--- src/rtl/mod7_serial_tx.sv ---
// Serial transmitter: shifts a parallel word out MSB-first, then appends the
// word's residue mod 7 as a 3-bit MSB-first trailer.
module mod7_serial_tx #(
    parameter int unsigned WIDTH = 16
) (
    input  logic             clk,
    input  logic             rst,
    input  logic [WIDTH-1:0] data_in,
    input  logic             in_valid,
    output logic             in_ready,
    output logic             data_out,
    output logic             frame,
    output logic             trailer,
    output logic             done,
    output logic [2:0]       residue
);

    localparam int unsigned CW = $clog2(WIDTH);

    localparam logic [1:0] S_IDLE  = 2'd0;
    localparam logic [1:0] S_DATA  = 2'd1;
    localparam logic [1:0] S_TRAIL = 2'd2;

    logic [1:0]       state_q,    state_d;
    logic [WIDTH-1:0] shift_q,    shift_d;
    logic [CW-1:0]    cnt_q,      cnt_d;
    logic [2:0]       r_q,        r_d;
    logic             data_out_q, data_out_d;
    logic             frame_q,    frame_d;
    logic             trailer_q,  trailer_d;
    logic             done_q,     done_d;
    logic [2:0]       residue_q,  residue_d;

    logic [3:0]       r_sum;
    logic [2:0]       r_step;

    // One step of the residue recurrence: (2*r + bit) mod 7, reduced before storage.
    always_comb begin
        r_sum  = {r_q, shift_q[WIDTH-1]};
        r_step = (r_sum >= 4'd7) ? 3'(r_sum - 4'd7) : r_sum[2:0];
    end

    always_comb begin
        state_d    = state_q;
        shift_d    = shift_q;
        cnt_d      = cnt_q;
        r_d        = r_q;
        data_out_d = data_out_q;
        frame_d    = frame_q;
        trailer_d  = trailer_q;
        done_d     = 1'b0;
        residue_d  = residue_q;

        case (state_q)
            S_IDLE: begin
                data_out_d = 1'b0;
                frame_d    = 1'b0;
                trailer_d  = 1'b0;
                if (in_valid) begin
                    state_d    = S_DATA;
                    shift_d    = data_in;
                    cnt_d      = '0;
                    r_d        = 3'd0;
                    data_out_d = data_in[WIDTH-1];
                    frame_d    = 1'b1;
                end
            end
            S_DATA: begin
                r_d        = r_step;
                shift_d    = {shift_q[WIDTH-2:0], 1'b0};
                cnt_d      = cnt_q + CW'(1);
                data_out_d = shift_q[WIDTH-2];
                // Last payload bit: the first trailer bit comes from the just-finished residue.
                if (cnt_q == CW'(WIDTH - 1)) begin
                    state_d    = S_TRAIL;
                    cnt_d      = '0;
                    data_out_d = r_step[2];
                    trailer_d  = 1'b1;
                end
            end
            S_TRAIL: begin
                cnt_d = cnt_q + CW'(1);
                if (cnt_q == CW'(0)) begin
                    data_out_d = r_q[1];
                end else if (cnt_q == CW'(1)) begin
                    data_out_d = r_q[0];
                    done_d     = 1'b1;
                    residue_d  = r_q;
                end else begin
                    state_d    = S_IDLE;
                    cnt_d      = '0;
                    data_out_d = 1'b0;
                    frame_d    = 1'b0;
                    trailer_d  = 1'b0;
                end
            end
            default: begin
                state_d    = S_IDLE;
                cnt_d      = '0;
                data_out_d = 1'b0;
                frame_d    = 1'b0;
                trailer_d  = 1'b0;
            end
        endcase
    end

    always_ff @(posedge clk or posedge rst) begin
        if (rst) begin
            state_q    <= S_IDLE;
            shift_q    <= '0;
            cnt_q      <= '0;
            r_q        <= 3'd0;
            data_out_q <= 1'b0;
            frame_q    <= 1'b0;
            trailer_q  <= 1'b0;
            done_q     <= 1'b0;
            residue_q  <= 3'd0;
        end else begin
            state_q    <= state_d;
            shift_q    <= shift_d;
            cnt_q      <= cnt_d;
            r_q        <= r_d;
            data_out_q <= data_out_d;
            frame_q    <= frame_d;
            trailer_q  <= trailer_d;
            done_q     <= done_d;
            residue_q  <= residue_d;
        end
    end

    assign in_ready = (state_q == S_IDLE);
    assign data_out = data_out_q;
    assign frame    = frame_q;
    assign trailer  = trailer_q;
    assign done     = done_q;
    assign residue  = residue_q;

endmodule

--- config.mk ---
export PLATFORM = asap7
export DESIGN_NAME = mod7_serial_tx
export DESIGN_NICKNAME = d
export VERILOG_FILES = /design/src/rtl/mod7_serial_tx.sv
export SDC_FILE = /design/constraint.sdc
export NUM_CORES = 1
export LEC_CHECK = 0
export BUFFER_PORTS_ARGS = -buffer_cell BUFx2_ASAP7_75t_R
export CAP_MARGIN = 20
export CORE_MARGIN = 1
export CORE_UTILIZATION = 30
export CORNER = WC
export CTS_CLUSTER_DIAMETER = 8
export DETAILED_ROUTE_END_ITERATION = 7
export GPL_ROUTABILITY_DRIVEN = 1
export PLACE_DENSITY_LB_ADDON = 0.15
export SLEW_MARGIN = 25
export SYNTH_ARGS = -nofsm -noshare
export SYNTH_HDL_FRONTEND = slang
export SYNTH_SLANG_ARGS = --single-unit
--- constraint.sdc ---
# times in ps, capacitances in fF
create_clock -name clk -period 610 [get_ports clk]
set_clock_uncertainty 15 [all_clocks]
set_input_delay 61 -clock clk [delete_from_list [all_inputs] [get_ports clk]]
set_output_delay 61 -clock clk [all_outputs]
set_load 5 [all_outputs]
--- asap7_excerpts/config.mk ---
# Excerpt of asap7/config.mk
# The design's config.mk overrides what is set with ?=.
export DONT_USE_CELLS          = *x1p*_ASAP7* *xp*_ASAP7*
export DONT_USE_CELLS          += SDF* ICG*
export IO_PLACER_H             ?= M4
export IO_PLACER_V             ?= M5
export PLACE_DENSITY ?= 0.60
export MIN_ROUTING_LAYER       ?= M2
export MIN_CLK_ROUTING_LAYER   ?= M4
export MAX_ROUTING_LAYER       ?= M7
--- asap7_excerpts/tech.lef ---
# Excerpt of asap7/lef/asap7_tech_1x_201209.lef
LAYER M2
  TYPE ROUTING ;
  DIRECTION HORIZONTAL ;
  WIDTH 0.018 ;
  PITCH 0.045 0.036 ;
END M2
LAYER M3
  TYPE ROUTING ;
  DIRECTION VERTICAL ;
  PITCH 0.036 ;
  WIDTH 0.018 ;
END M3
LAYER M4
  TYPE ROUTING ;
  DIRECTION HORIZONTAL ;
  PITCH 0.048 ;
  WIDTH 0.024 ;
END M4
LAYER M5
  TYPE ROUTING ;
  DIRECTION VERTICAL ;
  PITCH 0.048 ;
  WIDTH 0.024 ;
END M5
LAYER M6
  TYPE ROUTING ;
  DIRECTION HORIZONTAL ;
  PITCH 0.064 ;
  WIDTH 0.032 ;
END M6
LAYER M7
  TYPE ROUTING ;
  DIRECTION VERTICAL ;
  PITCH 0.064 ;
  WIDTH 0.032 ;
  TYPE ROUTING ;
  DIRECTION VERTICAL ;
END M7
# Excerpt of asap7/lef/asap7sc7p5t_28_R_1x_220121a.lef
SITE asap7sc7p5t
  CLASS CORE ;
  SIZE 0.054 BY 0.270 ;
END asap7sc7p5t
--- asap7_excerpts/setRC.tcl ---
# Excerpt of asap7/setRC.tcl
# kohm/um and fF/um, for estimates until the routed wires are extracted.
set_layer_rc -layer M2 -resistance 4.62311E-02 -capacitance 1.84542E-01
set_layer_rc -layer M3 -resistance 3.63251E-02 -capacitance 1.53955E-01
set_layer_rc -layer M4 -resistance 2.03083E-02 -capacitance 1.89434E-01
set_layer_rc -layer M5 -resistance 1.93005E-02 -capacitance 1.71593E-01
set_layer_rc -layer M6 -resistance 1.18619E-02 -capacitance 1.76146E-01
set_layer_rc -layer M7 -resistance 1.25311E-02 -capacitance 1.47030E-01
set_wire_rc -signal -resistance 3.23151E-02 -capacitance 1.73323E-01
set_wire_rc -clock -resistance 5.13971E-02 -capacitance 1.44549E-01
--- asap7_excerpts/cells.lib ---
/* Excerpt of the cell library that the flow read, with its values unchanged. Cells: for some kinds
   of gate, the type with the most total area after synthesis of the first run. Some cells of the
   worst setup path after layout of the first run are included. Some of that path's arcs have their
   delay table, with only the index points near the path's slews and loads. The other tables are
   samples, cut to their first index points. Units and nominal conditions, the same in each file,
   are given once. Other cells, attributes and tables are omitted. */
/* asap7/lib/NLDM/asap7sc7p5t_AO_RVT_SS_nldm_211120.lib.gz */
library (asap7sc7p5t_AO_RVT_SS_nldm_211120) {
  delay_model : table_lookup;
  capacitive_load_unit (1,ff);
  leakage_power_unit : "1pW";
  time_unit : "1ps";
  voltage_unit : "1V";
  input_threshold_pct_fall : 50;
  input_threshold_pct_rise : 50;
  nom_temperature : 100;
  nom_voltage : 0.63;
  output_threshold_pct_fall : 50;
  output_threshold_pct_rise : 50;
  slew_lower_threshold_pct_fall : 10;
  slew_lower_threshold_pct_rise : 10;
  slew_upper_threshold_pct_fall : 90;
  slew_upper_threshold_pct_rise : 90;
  operating_conditions (PVT_0P63V_100C) {
    process : 1;
    temperature : 100;
    voltage : 0.63;
  }
  cell (AOI21x1_ASAP7_75t_R) {
    area : 0.11664;
    leakage_power () {
      value : 1808.77;
    }
    pin (Y) {
      direction : output;
      function : "(!A1 * !B) + (!A2 * !B)";
    }
    pin (A1) {
      direction : input;
      capacitance : 1.02945;
    }
    pin (A2) {
      direction : input;
      capacitance : 0.885352;
    }
    pin (B) {
      direction : input;
      capacitance : 1.06635;
    }
  }
}
/* asap7/lib/NLDM/asap7sc7p5t_INVBUF_RVT_SS_nldm_220122.lib.gz */
library (asap7sc7p5t_INVBUF_RVT_SS_nldm_211120) {
  lu_table_template (delay_template_7x7_x1) {
    variable_1 : input_net_transition;
    variable_2 : total_output_net_capacitance;
  }
  cell (BUFx2_ASAP7_75t_R) {
    area : 0.0729;
    pin (Y) {
      direction : output;
      function : "A";
      timing () {
        related_pin : "A";
        timing_sense : positive_unate;
        timing_type : combinational;
        cell_fall (delay_template_7x7_x1) {
          index_1 ("20, 40");
          index_2 ("2.88, 5.76");
          values ( \
            "37.607, 45.5072", \
            "44.6455, 52.5143" \
          );
        }
      }
    }
    pin (A) {
      direction : input;
      capacitance : 0.5065;
    }
  }
  cell (INVx1_ASAP7_75t_R) {
    area : 0.04374;
    pin (Y) {
      direction : output;
      function : "!A";
      timing () {
        related_pin : "A";
        timing_sense : negative_unate;
        timing_type : combinational;
        cell_fall (delay_template_7x7_x1) {
          index_1 ("40, 80, 160");
          index_2 ("0.72, 1.44, 2.88");
          values ( \
            "17.9629, 23.5335, 31.9242", \
            "24.2246, 32.2549, 44.0278", \
            "32.7812, 43.8698, 60.0924" \
          );
        }
      }
    }
    pin (A) {
      direction : input;
      capacitance : 0.578766;
    }
  }
}
/* asap7/lib/NLDM/asap7sc7p5t_OA_RVT_SS_nldm_211120.lib.gz */
library (asap7sc7p5t_OA_RVT_SS_nldm_211120) {
  power_lut_template (power_template_7x7_x1) {
    variable_1 : input_transition_time;
    variable_2 : total_output_net_capacitance;
  }
  cell (OA211x2_ASAP7_75t_R) {
    area : 0.11664;
    leakage_power () {
      value : 2244.72;
    }
    pin (Y) {
      direction : output;
      function : "(A1 * B * C) + (A2 * B * C)";
      internal_power () {
        related_pin : "C";
        when : "(!A1 * A2 * B)";
        rise_power (power_template_7x7_x1) {
          index_1 ("5, 10");
          index_2 ("1.44, 2.88, 5.76");
          values ( \
            "0.144204, 0.147983, 0.153356", \
            "0.143526, 0.147316, 0.152739" \
          );
        }
      }
    }
    pin (A1) {
      direction : input;
      capacitance : 0.452518;
    }
    pin (A2) {
      direction : input;
      capacitance : 0.481403;
    }
    pin (B) {
      direction : input;
      capacitance : 0.364942;
    }
    pin (C) {
      direction : input;
      capacitance : 0.375156;
    }
  }
}
/* asap7/lib/NLDM/asap7sc7p5t_SEQ_RVT_SS_nldm_220123.lib */
library (asap7sc7p5t_SEQ_RVT_SS_nldm_220123) {
  lu_table_template (delay_template_7x7) {
    variable_1 : input_net_transition;
    variable_2 : total_output_net_capacitance;
  }
  power_lut_template (passive_power_template_7x1) {
    variable_1 : input_transition_time;
  }
  cell (DFFASRHQNx1_ASAP7_75t_R) {
    area : 0.37908;
    leakage_power () {
      value : 4004.39;
    }
    pin (QN) {
      direction : output;
      function : "IQN";
      timing () {
        related_pin : "CLK";
        timing_sense : non_unate;
        timing_type : rising_edge;
        cell_fall (delay_template_7x7) {
          index_1 ("20, 40, 80");
          index_2 ("11.52, 23.04");
          values ( \
            "162.66, 220.817", \
            "169.595, 227.733", \
            "180.674, 238.76" \
          );
        }
      }
    }
    pin (CLK) {
      direction : input;
      capacitance : 0.433982;
      internal_power () {
        when : "(!D * !RESETN * !SETN * !QN)";
        rise_power (passive_power_template_7x1) {
          index_1 ("5, 10, 20");
          values ( \
            "0.212268, 0.210696, 0.208206" \
          );
        }
      }
    }
    pin (D) {
      direction : input;
      capacitance : 0.527811;
    }
    pin (RESETN) {
      direction : input;
      capacitance : 0.704025;
    }
    pin (SETN) {
      direction : input;
      capacitance : 1.02641;
    }
    ff (IQN,IQNN) {
      clear : "!SETN";
      clocked_on : "CLK";
      next_state : "!D";
      preset : "!RESETN";
    }
  }
}
/* asap7/lib/NLDM/asap7sc7p5t_SIMPLE_RVT_SS_nldm_211120.lib.gz */
library (asap7sc7p5t_SIMPLE_RVT_SS_nldm_211120) {
  lu_table_template (delay_template_7x7_x1) {
    variable_1 : input_net_transition;
    variable_2 : total_output_net_capacitance;
  }
  cell (NAND2x2_ASAP7_75t_R) {
    area : 0.1458;
    pin (Y) {
      direction : output;
      function : "(!A) + (!B)";
      timing () {
        related_pin : "A";
        timing_sense : negative_unate;
        timing_type : combinational;
        cell_rise (delay_template_7x7_x1) {
          index_1 ("40, 80, 160");
          index_2 ("1.44, 2.88");
          values ( \
            "26.9107, 32.4294", \
            "36.1558, 43.7543", \
            "49.1824, 59.5327" \
          );
        }
      }
    }
    pin (A) {
      direction : input;
      capacitance : 1.79122;
    }
    pin (B) {
      direction : input;
      capacitance : 1.91095;
    }
  }
}
Use of the excerpt's cells after synthesis of the first run.
Cells by type: DFFASRHQNx1 (number 32, area 12.131 um2); OA211x2 (number 19, area 2.216 um2); AOI21x1 (number 15, area 1.750 um2); INVx1 (number 37, area 1.618 um2); NAND2x2 (number 2, area 0.292 um2); BUFx2 (number 3, area 0.219 um2); types not in the excerpt (21) (number 72, area 7.246 um2); total (number 180, area 25.471 um2).

Worst setup path after layout of the first run, arc by arc. Extracted parasitics: loads include the wires, and delays are computed at the effective capacitance, not at the whole load.

Kind: register to output. Launch clock arrival: 76.3 ps.

Arc by arc: DFFASRHQNx1 (timing arc CLK -> QN, edge in and out rise -> fall, input wire delay 0.0 ps, input transition 50.2 ps, fanout 9, output load 11.80 fF, cell delay 173.2 ps); NAND2x2 (timing arc A -> Y, edge in and out fall -> rise, input wire delay 1.3 ps, input transition 147.6 ps, fanout 3, output load 2.18 fF, cell delay 52.2 ps); INVx1 (timing arc A -> Y, edge in and out rise -> fall, input wire delay 0.1 ps, input transition 56.4 ps, fanout 2, output load 1.49 fF, cell delay 27.3 ps); BUFx2 (timing arc A -> Y, edge in and out fall -> fall, input wire delay 0.3 ps, input transition 29.0 ps, fanout 1, output load 5.33 fF, cell delay 47.1 ps).

Arrival: 378.5 ps. Required time: 534.0 ps. Setup slack: 155.5 ps.

==> results of run 1 <==
[cell usage after synthesis, types with 2 or more instances]
library cell / n / area (um2)
AOI21x1: 15 / 1.75
DFFASRHQNx1: 32 / 12.1
BUFx2: 3 / 0.219
INVx1: 37 / 1.62
AO32x1: 5 / 0.583
BUFx6f: 2 / 0.292
OA211x2: 19 / 2.22
OR3x1: 17 / 1.49
BUFx3: 5 / 0.437
AO21x1: 16 / 1.40
NAND2x2: 2 / 0.292
NAND2x1: 4 / 0.350
OR2x2: 3 / 0.262
OA21x2: 6 / 0.612
BUFx4f: 2 / 0.233
[stage by stage]
stage	std cells	hold slack [ps]	util [%]
5_1_grt	304	1.20	37.7
6_report	304	6.69	37.7
3_3_place_gp	291	66.9	35.8
3_5_place_dp	291	68.1	35.8
4_1_cts	300	5.11	37.1
2_1_floorplan	211	64.2	-
[path summary, 6_finish.rpt]
| check | from | end |
|---|---|---|
| setup reg to reg | state_q[1] | r_q[2] |
| min in group asynchronous | rst | shift_q[12] |
| hold / removal | in_valid | shift_q[0] |
| setup / recovery | state_q[1] | in_ready |
| max in group asynchronous | rst | data_out |
| hold reg to reg | shift_q[2] | shift_q[2] |
[flip-flops by register name, summed over array words and instances, names as in the netlist]
name	cells
trailer	1
data_out	1
residue	3
cnt_q	4
frame	1
done	1
shift_q	16
state_q	2
r_q	3
[area by class of cell]
class	count	area share [%]
clock buffer	8	3.08
sequential	32	39.4
tie	32	4.54
inverter	39	6.01
multi-input combinational	95	32.5
tap	66	6.25
timing repair buffer	32	8.23
[power breakdown]
part	total [W]	leakage (nW)	switching [W]	internal (W)
Combinational	0.000118	181	0.0000556	0.0000625
Sequential	0.0000960	72.0	0.0000200	0.0000759
Clock	0.0000384	16.5	0.0000168	0.0000216
[cells by family after synthesis]
group / after synthesis / synth area share [%]
AOI/OAI and AO/OA: 62 / 26.3
buffers and inverters: 52 / 12.9
DFF: 32 / 47.6
other: 1 / 0.172
and+or+nand+nor: 33 / 13.0
[layer usage]
metal	share of wire (%)	track usage, %	up-vias
M3	48	9.86	69
M1	-	-	687
M2	41	10.9	982
M7	0	0	-
M6	0	0	0
M5	4.5	2.11	0
M4	5.5	1.42	24
[critical path, stage by stage, from the launching register on]
cell	delay (ps)
DFFASRHQNx1	173
NAND2x2	52
INVx1	27
BUFx2	47
[what timing repair did]
action | in CTS | in global routing
endpoints found under the setup margin | 0 | 0
hold endpoints to repair | 1 | 6
hold buffers | 1 | 2
==> flow_metrics.py, run 1 <==
metrics = {
    "die": {
        "io-pin-count": 27,
        "dieArea_um2": 126,
        "die_y_um": 11.2,
        "design.core.area_um2": 81.8,
        "row_count": 33,
        "die_w_um": 11.2,
        "initial_core_util_pct": 31.1,
    },
    "synthesis": {
        "synthArstFlopShare_pct": 100,
        "syn_avg_cell_area_um2": 0.142,
        "synth_ff_type": "DFFASRHQNx1",
        "synth_cell_type_count": 27,
        "synth-seq-cells": 32,
        "ys.warnings.count": 1,
        "ys_seq_area_share_pct": 47.6,
        "synth_area_um2": 25.5,
        "syn-instance-count": 180,
    },
    "cts": {
        "htree_num_levels": 2,
        "cts_sinks": 32,
        "path_clk_slew_ps": 50,
        "clock_latency_ps": 77,
        "clock-root-buffer": "BUFx2",
        "cts_buffers": 5,
        "clk_path_buf_depth": 2,
        "cts_setup_buffers": 0,
        "cts_resized": 0,
        "cts_tree": "built",
    },
    "critical_path": {
        "rr_worst_depth": 4,
        "worstPathRequired_ps": 534,
        "r2r_setup_slack_ps": 156,
        "setup.worst_path.end_class": "output port",
        "cp.arrival_ps": 378,
        "path_class": "reg2out",
        "start_kind": "flop",
        "worst-path-max-fanout": 9,
    },
    "global_routing": {
        "grt_max_degree": 33,
        "grt_overflow": 0,
        "grt_pass1_vias": 1731,
        "grt_pass1_wl_um": 786,
        "track_usage_pct": 4.97,
    },
    "pwr": {
        "p_per_area_nw_per_um2": 8200,
        "finalPower_w": 0.000253,
        "p_leak_nw": 269,
        "ir_drop_v": 0.00146,
    },
    "layout": {
        "drive_gt1_share_pct": 31.5,
        "n_fill_cell": 458,
        "fin_area_um2": 30.8,
        "finalNetCount": 256,
        "area_growth_pct": 21.0,
        "final_common_cell": "INVx1",
        "final_cell_mix": "INVx1, BUFx2, DFFASRHQNx1, TIEHIx1, OA211x2",
        "multi_input_area_um2": 10.0,
        "register_area_um2": 12.1,
        "n_antenna_cell": 0,
    },
    "drt": {
        "drcViolationCount": 0,
        "wl_m3_um": 236,
        "wl_m2_um": 201,
        "via_per_inst": 5.80,
        "antenna_left": 0,
        "vias": 1762,
        "dr.pass1.iters": 4,
        "drtIter0Drc": 59,
        "routed_wl_um": 488,
        "wl_per_cell_um": 1.61,
        "route.m4.wl_um": 27,
    },
    "sta": {
        "rsz0062_at_grt": "false",
        "slew_headroom_pct": 40.0,
        "setup_violations": 0,
        "hold_violations": 0,
        "fin_crit_sh_pct": 74.5,
        "setup_tns_ps": 0,
        "finalCriticalPeriod_ps": 454,
        "tightest_slew_ps": 192,
        "fin_ws_ps": 156,
        "fmax_mhz": 2200,
        "finalMaxSlewViolations": 0,
    },
    "place": {
        "place_worst_setup_slack_ps": 166,
        "dpl.hpwl_um": 336,
        "gp_congestion": 0.518,
        "placed_cell_area_um2": 29.3,
        "portBuffers": 26,
    },
    "hold_path": {
        "min_path_type": "in2reg",
        "hold_path_depth": 2,
    },
    "flow_run": {
        "drv_cap": 0,
    },
    "run_status": {
        "status": "finished, final reports clean",
    },
}
No activity file was read; power rests on OpenSTA's default activity.
==> run 2, diff against run 1 <==
Clock period 610 ps to 420 ps, I/O delays scaled along.
==> run 2 against run 1 <==
Core utilization increased by 1.0 points. Die area unchanged. Final cell count increased by 4.6%. Design area increased by 2.7%. Combinational power increased by 53%. First-iteration DRC count increased by 32%. Non-clock buffer count increased by 15. Sequential cell count unchanged. Sequential share of layout area decreased by 1.1 points. Sequential power increased by 42%. Worst hold slack got worse by 2.7 ps. Count of clock-buffer cells in the layout decreased by 1.
==> flow_metrics.py, run 2 (synthesized netlist as in run 1, its figures left out) <==
metrics = {
    "run_status": {
        "status": "finished, final reports clean",
    },
    "pwr": {
        "seqPwrFrac_pct": 38.0,
        "p_leak_nw": 283,
        "swShare_pct": 37.4,
        "intPower_w": 0.000223,
        "p_comb_share_pct": 50.3,
        "ir_drop_v": 0.00223,
        "clkPwrFrac_pct": 11.6,
        "switchingPower_w": 0.000133,
        "p_per_area_nw_per_um2": 11300,
    },
    "layout": {
        "area_growth_pct": 24.3,
        "regMostFlops": "shift_q",
        "finalNetCount": 271,
        "final_cell_mix": "BUFx2, INVx1, DFFASRHQNx1, TIEHIx1, OA211x2",
        "multi_input_area_um2": 10.0,
        "n_fill_cell": 449,
        "drive_gt1_share_pct": 35.3,
        "register_area_um2": 12.1,
        "n_antenna_cell": 0,
        "largest_reg_flops": 16,
        "final_common_cell": "BUFx2",
        "fin_area_um2": 31.7,
        "reg_top3": "shift_q: 16 flops, cnt_q: 4 flops",
    },
    "critical_path": {
        "cp.arrival_ps": 418,
        "rr_worst_depth": 4,
        "r2r_setup_slack_ps": 33,
        "worstReg2RegStart": "state_q[0]",
        "setup.worst_path.end_class": "flop",
        "start_kind": "flop",
        "worstPathRequired_ps": 451,
        "path_class": "reg2reg",
        "worst-path-max-fanout": 15,
        "startpoint": "state_q[0]",
    },
    "die": {
        "dieArea_um2": 126,
        "row_count": 33,
        "io-pin-count": 27,
        "die_w_um": 11.2,
        "design.core.area_um2": 81.8,
        "initial_core_util_pct": 31.1,
        "die_y_um": 11.2,
    },
    "cts": {
        "clock-root-buffer": "BUFx2",
        "cts_sinks": 32,
        "cts_buffers": 5,
        "cts_setup_buffers": 0,
        "path_clk_slew_ps": 47,
        "clk_path_buf_depth": 2,
        "htree_num_levels": 2,
        "cts_tree": "built",
        "clock_latency_ps": 75,
    },
    "sta": {
        "slew_headroom_pct": 60.6,
        "setup_tns_ps": 0,
        "rsz0062_at_grt": "false",
        "fin_crit_sh_pct": 92.2,
        "finalCriticalPeriod_ps": 387,
        "finalMaxSlewViolations": 0,
        "fmax_mhz": 2580,
        "tightest_slew_ps": 126,
        "setup_violations": 0,
        "hold_violations": 0,
    },
    "global_routing": {
        "track_usage_pct": 5.07,
        "grt_pass1_vias": 1755,
        "grt_overflow": 0,
        "grt_max_degree": 33,
        "grt_pass1_wl_um": 799,
    },
    "drt": {
        "vias": 1814,
        "wl_per_cell_um": 1.55,
        "via_per_inst": 5.70,
        "dr.pass1.iters": 4,
        "routed_wl_um": 493,
        "antenna_left": 0,
        "drtIter0Drc": 78,
        "drcViolationCount": 0,
    },
    "hold_path": {
        "min_path_type": "in2async",
    },
    "place": {
        "portBuffers": 26,
        "placed_cell_area_um2": 29.6,
        "gp_congestion": 0.518,
        "dpl.hpwl_um": 346,
    },
    "flow_run": {
        "drv_cap": 0,
    },
}
-- run 2: critical path: stages, from the launching register on --
cell and delay (ps):
DFFASRHQNx1 137, BUFx2 76, OR3x1 51, OA211x2 56, AOI21x1 21
-- run 2: power by group through the flow --
stage / clock network, W / logic [W] / registers (W)
after floorplan: 0 / 0.000170 / 0.000134
after global placement: 0 / 0.000177 / 0.000138
after detailed placement: 0 / 0.000178 / 0.000138
after CTS: 0.0000430 / 0.000179 / 0.000136
after global routing: 0.0000450 / 0.000190 / 0.000138
final: 0.0000416 / 0.000180 / 0.000136
-- run 2: stage by stage --
| step | setup WS (ps) | total power, W | hold WS (ps) | instances | util, % |
|---|---|---|---|---|---|
| 2_1_floorplan | 60.6 | 0.000304 | 46.6 | 211 | - |
| 3_3_place_gp | 41.0 | 0.000315 | 66.7 | 295 | 36.2 |
| 3_5_place_dp | 36.4 | 0.000316 | 67.1 | 295 | 36.2 |
| 4_1_cts | 30.4 | 0.000358 | 0.0557 | 310 | 37.7 |
| 5_1_grt | 20.2 | 0.000373 | 0.175 | 318 | 38.7 |
| 6_report | 32.7 | 0.000357 | 4.01 | 318 | 38.7 |
-- run 2: per-layer routing --
metal	part of all wire, %	wire, um	GRT usage, %
M7	0	0	0
M3	49	244	10.4
M4	5.3	26	1.58
M2	41	203	10.8
M5	3.9	19	1.91
M6	0	0	0
-- run 2: layout make-up --
class | instances | area share, %
flip-flops and latches | 32 | 38.3
multi-input cells | 95 | 31.6
repair buffers | 47 | 11.7
well taps | 66 | 6.08
inverters | 39 | 5.85
tie cells | 32 | 4.42
clock buffers | 7 | 2.03
-- run 2: what timing repair did --
action	4_1_cts	5_1_grt
hold buffers	8	6
resized for setup	0	0
setup endpoints to repair	0	0
hold endpoints to repair	16	11
-- run 2: path summary, 6_finish.rpt --
| kind | endpoint |
|---|---|
| min in group clk | shift_q[13] |
| min | state_q[1] |
| max in group asynchronous | residue[1] |
| max reg2reg | shift_q[1] |
| min reg2reg | shift_q[2] |
| max | shift_q[1] |
